<file path="src/rtl/axi_lite_pkg.sv">
// Shared AXI4-Lite register-slave definitions: response codes and FSM state types.
package axi_lite_pkg;

  localparam logic [1:0] RESP_OKAY   = 2'b00;
  localparam logic [1:0] RESP_SLVERR = 2'b10;

  typedef enum logic [1:0] {
    W_IDLE,
    W_HAVE_AW,
    W_HAVE_W,
    W_RESP
  } w_state_e;

  typedef enum logic {
    R_IDLE,
    R_DATA
  } r_state_e;

endpackage

</file>
<file path="src/rtl/axi_lite_reg_bank.sv">
// Register storage with byte-strobe merge on a single write port and a flat read-out.
module axi_lite_reg_bank #(
  parameter int IDX_W    = 3,
  parameter int NUM_REGS = 4,
  parameter int DATA_W   = 32
) (
  input  logic                       clk,
  input  logic                       rst,
  input  logic                       i_we,
  input  logic [IDX_W-1:0]           i_idx,
  input  logic [DATA_W-1:0]          i_wdata,
  input  logic [DATA_W/8-1:0]        i_wstrb,
  output logic [NUM_REGS*DATA_W-1:0] o_regs
);

  logic [DATA_W-1:0] r_mem [NUM_REGS];

  // NOTE: this storage is architecturally visible on o_regs, so unlike a RAM it must be cleared by reset.
  always_ff @(posedge clk) begin
    if (rst) begin
      for (int r = 0; r < NUM_REGS; r++) r_mem[r] <= '0;
    end else if (i_we) begin
      for (int r = 0; r < NUM_REGS; r++) begin
        for (int b = 0; b < DATA_W/8; b++) begin
          if (i_idx == IDX_W'(r) && i_wstrb[b]) r_mem[r][b*8 +: 8] <= i_wdata[b*8 +: 8];
        end
      end
    end
  end

  for (genvar g = 0; g < NUM_REGS; g++) begin : g_out
    assign o_regs[g*DATA_W +: DATA_W] = r_mem[g];
  end

endmodule

</file>
<file path="src/rtl/axi_lite_slave_regs.sv">
// AXI4-Lite slave exposing NUM_REGS 32-bit registers; independent write and read FSMs.
module axi_lite_slave_regs
  import axi_lite_pkg::*;
#(
  parameter int ADDR_W   = 5,
  parameter int DATA_W   = 32,
  parameter int NUM_REGS = 4
) (
  input  logic                       clk,
  input  logic                       rst,
  input  logic                       awvalid,
  output logic                       awready,
  input  logic [ADDR_W-1:0]          awaddr,
  input  logic                       wvalid,
  output logic                       wready,
  input  logic [DATA_W-1:0]          wdata,
  input  logic [DATA_W/8-1:0]        wstrb,
  output logic                       bvalid,
  input  logic                       bready,
  output logic [1:0]                 bresp,
  input  logic                       arvalid,
  output logic                       arready,
  input  logic [ADDR_W-1:0]          araddr,
  output logic                       rvalid,
  input  logic                       rready,
  output logic [DATA_W-1:0]          rdata,
  output logic [1:0]                 rresp,
  output logic [NUM_REGS*DATA_W-1:0] regs_o
);

  localparam int IDX_W  = ADDR_W - 2;
  localparam int STRB_W = DATA_W / 8;
  localparam logic [IDX_W:0] IDX_LIMIT = NUM_REGS[IDX_W:0];

  w_state_e r_wstate, w_wstate_nxt;
  r_state_e r_rstate, w_rstate_nxt;
  logic                       r_active;
  logic [ADDR_W-1:0]          r_awaddr;
  logic [DATA_W-1:0]          r_wdata;
  logic [STRB_W-1:0]          r_wstrb;
  logic [1:0]                 r_bresp, r_rresp;
  logic [DATA_W-1:0]          r_rdata;

  logic                       w_aw_hs, w_w_hs, w_ar_hs, w_commit, w_wr_ok, w_rd_ok;
  logic [ADDR_W-1:0]          w_cmt_addr;
  logic [DATA_W-1:0]          w_cmt_data, w_rd_val;
  logic [STRB_W-1:0]          w_cmt_strb;
  logic [IDX_W-1:0]           w_wr_idx, w_rd_idx;
  logic [NUM_REGS*DATA_W-1:0] w_regs;

  // r_active holds the readies low on the reset edge and releases them on the first edge out of reset.
  // NOTE: sequential state uses non-blocking assignments so every flop samples pre-edge values.
  always_ff @(posedge clk) begin
    if (rst) begin
      r_wstate <= W_IDLE;
      r_rstate <= R_IDLE;
      r_active <= 1'b0;
    end else begin
      r_wstate <= w_wstate_nxt;
      r_rstate <= w_rstate_nxt;
      r_active <= 1'b1;
    end
  end

  // NOTE: each combinational output gets a default first so no path leaves it unassigned (no latch).
  always_comb begin
    w_wstate_nxt = r_wstate;
    case (r_wstate)
      W_IDLE: begin
        if (w_aw_hs && w_w_hs) w_wstate_nxt = W_RESP;
        else if (w_aw_hs)      w_wstate_nxt = W_HAVE_AW;
        else if (w_w_hs)       w_wstate_nxt = W_HAVE_W;
      end
      W_HAVE_AW: if (w_w_hs)  w_wstate_nxt = W_RESP;
      W_HAVE_W:  if (w_aw_hs) w_wstate_nxt = W_RESP;
      W_RESP:    if (bready)  w_wstate_nxt = W_IDLE;
      default:                w_wstate_nxt = W_IDLE;
    endcase
    w_rstate_nxt = r_rstate;
    case (r_rstate)
      R_IDLE:  if (w_ar_hs) w_rstate_nxt = R_DATA;
      R_DATA:  if (rready)  w_rstate_nxt = R_IDLE;
      default:              w_rstate_nxt = R_IDLE;
    endcase
  end

  always_comb begin
    awready = r_active && (r_wstate == W_IDLE || r_wstate == W_HAVE_W);
    wready  = r_active && (r_wstate == W_IDLE || r_wstate == W_HAVE_AW);
    bvalid  = (r_wstate == W_RESP);
    arready = r_active && (r_rstate == R_IDLE);
    rvalid  = (r_rstate == R_DATA);
  end

  assign w_aw_hs    = awvalid && awready;
  assign w_w_hs     = wvalid && wready;
  assign w_ar_hs    = arvalid && arready;
  // A write commits on the edge that first enters W_RESP, using whichever half arrives this cycle.
  assign w_commit   = (r_wstate != W_RESP) && (w_wstate_nxt == W_RESP);
  assign w_cmt_addr = w_aw_hs ? awaddr : r_awaddr;
  assign w_cmt_data = w_w_hs ? wdata : r_wdata;
  assign w_cmt_strb = w_w_hs ? wstrb : r_wstrb;
  assign w_wr_idx   = w_cmt_addr[ADDR_W-1:2];
  assign w_rd_idx   = araddr[ADDR_W-1:2];
  assign w_wr_ok    = {1'b0, w_wr_idx} < IDX_LIMIT;
  assign w_rd_ok    = {1'b0, w_rd_idx} < IDX_LIMIT;

  always_comb begin
    w_rd_val = '0;
    for (int r = 0; r < NUM_REGS; r++) begin
      if (w_rd_idx == IDX_W'(r)) w_rd_val = w_regs[r*DATA_W +: DATA_W];
    end
  end

  // Held address/data are only consumed after a handshake, so they need no reset.
  always_ff @(posedge clk) begin
    if (w_aw_hs) r_awaddr <= awaddr;
    if (w_w_hs) begin
      r_wdata <= wdata;
      r_wstrb <= wstrb;
    end
  end

  always_ff @(posedge clk) begin
    if (rst) begin
      r_bresp <= RESP_OKAY;
      r_rresp <= RESP_OKAY;
      r_rdata <= '0;
    end else begin
      if (w_commit) r_bresp <= w_wr_ok ? RESP_OKAY : RESP_SLVERR;
      if (w_ar_hs) begin
        r_rdata <= w_rd_ok ? w_rd_val : '0;
        r_rresp <= w_rd_ok ? RESP_OKAY : RESP_SLVERR;
      end
    end
  end

  axi_lite_reg_bank #(
    .IDX_W    (IDX_W),
    .NUM_REGS (NUM_REGS),
    .DATA_W   (DATA_W)
  ) u_bank (
    .clk     (clk),
    .rst     (rst),
    .i_we    (w_commit && w_wr_ok),
    .i_idx   (w_wr_idx),
    .i_wdata (w_cmt_data),
    .i_wstrb (w_cmt_strb),
    .o_regs  (w_regs)
  );

  assign bresp  = r_bresp;
  assign rdata  = r_rdata;
  assign rresp  = r_rresp;
  assign regs_o = w_regs;

endmodule

</file>
<file path="config.mk">
export PLATFORM = ihp-sg13g2
export DESIGN_NAME = axi_lite_slave_regs
export DESIGN_NICKNAME = d
export VERILOG_FILES = /design/src/rtl/axi_lite_pkg.sv /design/src/rtl/axi_lite_reg_bank.sv /design/src/rtl/axi_lite_slave_regs.sv
export SDC_FILE = /design/constraint.sdc
export NUM_CORES = 1
export LEC_CHECK = 0
export ABC_AREA = 1
export BUFFER_PORTS_ARGS = -buffer_cell sg13g2_buf_2
export CAP_MARGIN = 10
export CELL_PAD_IN_SITES_DETAIL_PLACEMENT = 0
export CELL_PAD_IN_SITES_GLOBAL_PLACEMENT = 2
export CORE_ASPECT_RATIO = 0.7
export CORE_UTILIZATION = 37
export CTS_BUF_LIST = sg13g2_buf_4
export CTS_CLUSTER_SIZE = 8
export DETAILED_ROUTE_END_ITERATION = 8
export GPL_ROUTABILITY_DRIVEN = 0
export PLACE_DENSITY = 0.82
export SYNTH_ARGS = -nofsm -noshare
export SYNTH_HDL_FRONTEND = slang
export SYNTH_SLANG_ARGS = --single-unit
</file>
<file path="constraint.sdc">
create_clock -name clk -period 1.43 [get_ports clk]
set_clock_uncertainty 0.05 [all_clocks]
set_input_delay 0.286 -clock clk [delete_from_list [all_inputs] [get_ports clk]]
set_output_delay 0.286 -clock clk [all_outputs]
set_load 0.01 [all_outputs]
</file>
==> results.sh <==
export IMPL_wirelength_metal2_mm=23.0
export IMPL_post_place_instance_area_um2=21800
export IMPL_critical_path_max_stage_delay_ns=0.20
export IMPL_period_share=1.03
export IMPL_clock_tree_root="sg13g2_buf_4"
export IMPL_power_density_cell_area_nw_per_um2=513
export IMPL_max_slew_worst_pin_slew_ns=0.258
export IMPL_area_growth_synth_to_final_pct=33.7
export IMPL_share_of_cells_above_drive_strength_1=0.268
export IMPL_crit_reg2reg_capture="u_bank.r_mem[0][22]"
export IMPL_detailedPlace_worstSlack_ns=-0.422
export IMPL_worst_slack_ns=-0.0477
export IMPL_drtPass1Iterations=4
export IMPL_route_detailed_wl_per_inst_um=29.3
export IMPL_failing_checks="negative setup slack"
export IMPL_well_tap_count=0
export IMPL_setup_violations_final=46
export IMPL_synth_area_um2=17500
export IMPL_power_switching_mw=2.17
export IMPL_synth_cells=972
export IMPL_timing_critical_path_required_ns=1.65
export IMPL_die_height_um=217
export IMPL_synth_warning_count=1
export IMPL_clock_tree_buffer_depth=3
export IMPL_post_synth_cell_area_avg_um2=18.0
export IMPL_path_cells="inv_4 -> nand3_1 -> buf_2 -> buf_8 -> nand2b_1 -> o21ai_1 -> nand2_1 -> buf_1 -> nor2_2 -> buf_8 -> nand2_2 -> buf_4 -> nand3_1 -> nand2_1"
export IMPL_ys_seq_elements=205
export IMPL_rows=47
export IMPL_initial_core_util=0.380
export IMPL_finished_cell_area_um2=23400
export IMPL_route_metal3_wl_mm=22.8
export IMPL_vias_post_dr=8422
export IMPL_die_area_um2=63900
export IMPL_iter_0_drt_violations=352
export IMPL_holdBufCountCts=0
export IMPL_worst_path_buf_inv=6
export IMPL_min_path_cells=3
export IMPL_combinationalPowerShare=0.093
export IMPL_cts_tree="done"
export IMPL_grt_setup_unrepaired="true"
export IMPL_clockPowerShare=0.231
export IMPL_final_hold_violation_count=0
export IMPL_r2r_worst_path_cells=14
export IMPL_final_common_cell="sg13g2_buf_2"
export IMPL_cap_violations=0
export IMPL_route_detailed_drc=0
export IMPL_clk_latency_ns=0.38
export IMPL_hpwl_mm=36.1
export IMPL_critPathArrivalTime_ns=1.70
export IMPL_fmax_mhz=677
export IMPL_n_antenna_cell=0
export IMPL_routed_wl_metal4_um=613
export IMPL_run_status="finished, violations left"
export IMPL_hold_path_end="rvalid"
export IMPL_gr_total_overflow=0
export IMPL_pin_count_of_the_biggest_net_entering_global_routing=9
export IMPL_worst_hold_path_type="in2reg"
export IMPL_pleak_nw=1540
export IMPL_slew_headroom=0.897
export IMPL_antenna_found_initial=0
export IMPL_r2r_start="r_wstate[0]"
export IMPL_ys_types=24
export IMPL_worst_path_max_fanout=6
export IMPL_drtAntennaViolNets=0
export IMPL_globalRouteTotalUtil=0.0928
export IMPL_synth_comb_area_leader="simple AND/OR/NAND/NOR gates"
export IMPL_numPortBuffers=215
export IMPL_sw_frac_of_total=0.181
export IMPL_die_width_um=295
export IMPL_htree_levels=3
export IMPL_whs_ns=0.0623
export IMPL_slew_viol_final=0
export IMPL_synth_compound_area_share=0.0726
export IMPL_power_internal_mw=9.81
export IMPL_clock_sinks=205
export IMPL_path_delay_family="buffers and inverters"
export IMPL_layout_cells_most_common_list="260 x sg13g2_buf_2, 259 x sg13g2_nand3_1, 205 x sg13g2_tiehi"
export IMPL_synthSimpleGateAreaFrac=0.248
export IMPL_pins_over_their_fanout_limit=0
export IMPL_cts_made_buffers=45
export IMPL_route_detailed_vias_per_inst=5.33
export IMPL_vias_in_the_first_global_route=9018
export IMPL_synth_area_mux_share=0.0332
export IMPL_hold_path_startpoint="rready"
export IMPL_design_core_area_um2=46000
export IMPL_setup_worst_path_end_class="register"
export IMPL_vdd_drop_max_uv=23300
export IMPL_timing_reg2reg_setup_slack_ns=-0.05
export IMPL_clock_period_minus_worst_slack_ns=1.48
export IMPL_pin_count=222
export IMPL_critical_path_depth=14
export IMPL_slowest_stage="sg13g2_dfrbpq_2"
export IMPL_setup_worst_path_class="reg2reg"
export IMPL_num_nets_final=1615
export IMPL_ys_seq_area_frac=0.575
export IMPL_first_pass_grt_wire_length_mm=68.1
export IMPL_tns_ns=-0.700
export IMPL_fill_cells=2727
export IMPL_start_kind="register"
export IMPL_synth_xor_area_share=0
export IMPL_power_sequential_fraction=0.677
export IMPL_clock_pin_slew_on_the_worst_setup_and_hold_paths_ns=0.05
export IMPL_route_final_wire_length_mm=46.4
==> cells by family after synthesis <==
logic type	after synthesis
compound gates	123
mux	32
simple gates	516
other cells	2
buf+inv	94
flops	205
==> state kept, by name, summed over array words and instances, names as in the netlist, 2 cells and up <==
name and flops:
r_awaddr 3, r_wdata 32, r_wstate 2, r_wstrb 4, rdata 32, u_bank.r_mem 128
==> area by class of cell <==
type	instances	area (um^2)	share of cell area
Timing Repair Buffer	413	4640	0.199
Clock inverter	17	98.0	0.00419
Multi-Input combinational cell	671	6250	0.267
Inverter	19	116	0.00497
Clock buffer	49	711	0.0304
Tie cell	207	1500	0.0643
Sequential cell	205	10000	0.430
==> power by group through the flow <==
stage	sequential (mW)	clock, mW	combinational (mW)
detailed placement	8.21	0	0.992
global route	8.11	3.06	1.22
finish	8.11	2.76	1.11
CTS	8.11	2.81	1.07
floorplan	8.21	0	0.591
global placement	8.21	0	0.984
==> worst max path at each step <==
stage / from / endpoint / slack (ns)
6_report: r_wstate[0] / u_bank.r_mem[0][22] / -0.05
5_1_grt: r_wstate[0] / u_bank.r_mem[0][21] / -0.18
4_1_cts: r_wstate[0] / u_bank.r_mem[0][21] / -0.04
3_5_place_dp: awvalid / u_bank.r_mem[0][22] / -0.42
3_3_place_gp: awvalid / u_bank.r_mem[2][15] / -0.18
2_1_floorplan: awvalid / u_bank.r_mem[1][28] / 0.16
==> timing repair <==
action,4_1_cts,5_1_grt
endpoints found under the setup margin,128,128
resized for setup,40,32
pin swaps,20,19
gates cloned,0,0
setup buffers,17,5
==> metrics by stage <==
stage / std cells / util / power, mW
final: 1581 / 0.507 / 12.0
after global routing: 1581 / 0.507 / 12.4
after CTS: 1576 / 0.501 / 12.0
after detailed placement: 1493 / 0.474 / 9.20
after global placement: 1492 / 0.474 / 9.19
after floorplan: 1177 / - / 8.80
==> cell usage after synthesis, drive strengths merged <==
master | number | share of area
a21o | 1 | 0.00073
a21oi | 39 | 0.020
a221oi | 19 | 0.016
a22oi | 26 | 0.016
and2 | 13 | 0.0067
buf | 75 | 0.064
dfrbpq | 205 | 0.57
inv | 19 | 0.0066
mux2 | 32 | 0.033
nand2 | 215 | 0.093
nand2b | 12 | 0.0062
nand3 | 259 | 0.13
nor2 | 10 | 0.0042
nor2b | 2 | 0.0010
nor3 | 5 | 0.0026
o21ai | 38 | 0.020
tiehi | 1 | 0.00042
tielo | 1 | 0.00042
==> tightest hold or removal path, cell delays in order <==
cell and delay, ns:
sg13g2_buf_2 0.05, sg13g2_nand2b_1 0.06, sg13g2_a21oi_1 0.05
==> routing by layer <==
layer	vias to the layer above	part of all wire	GRT usage
Metal3	98	0.49	0.170
Metal5	-	0	0
Metal4	0	0.013	0
Metal2	3770	0.50	0.204
Metal1	4554	-	-
(Power assumes the default switching activity.)
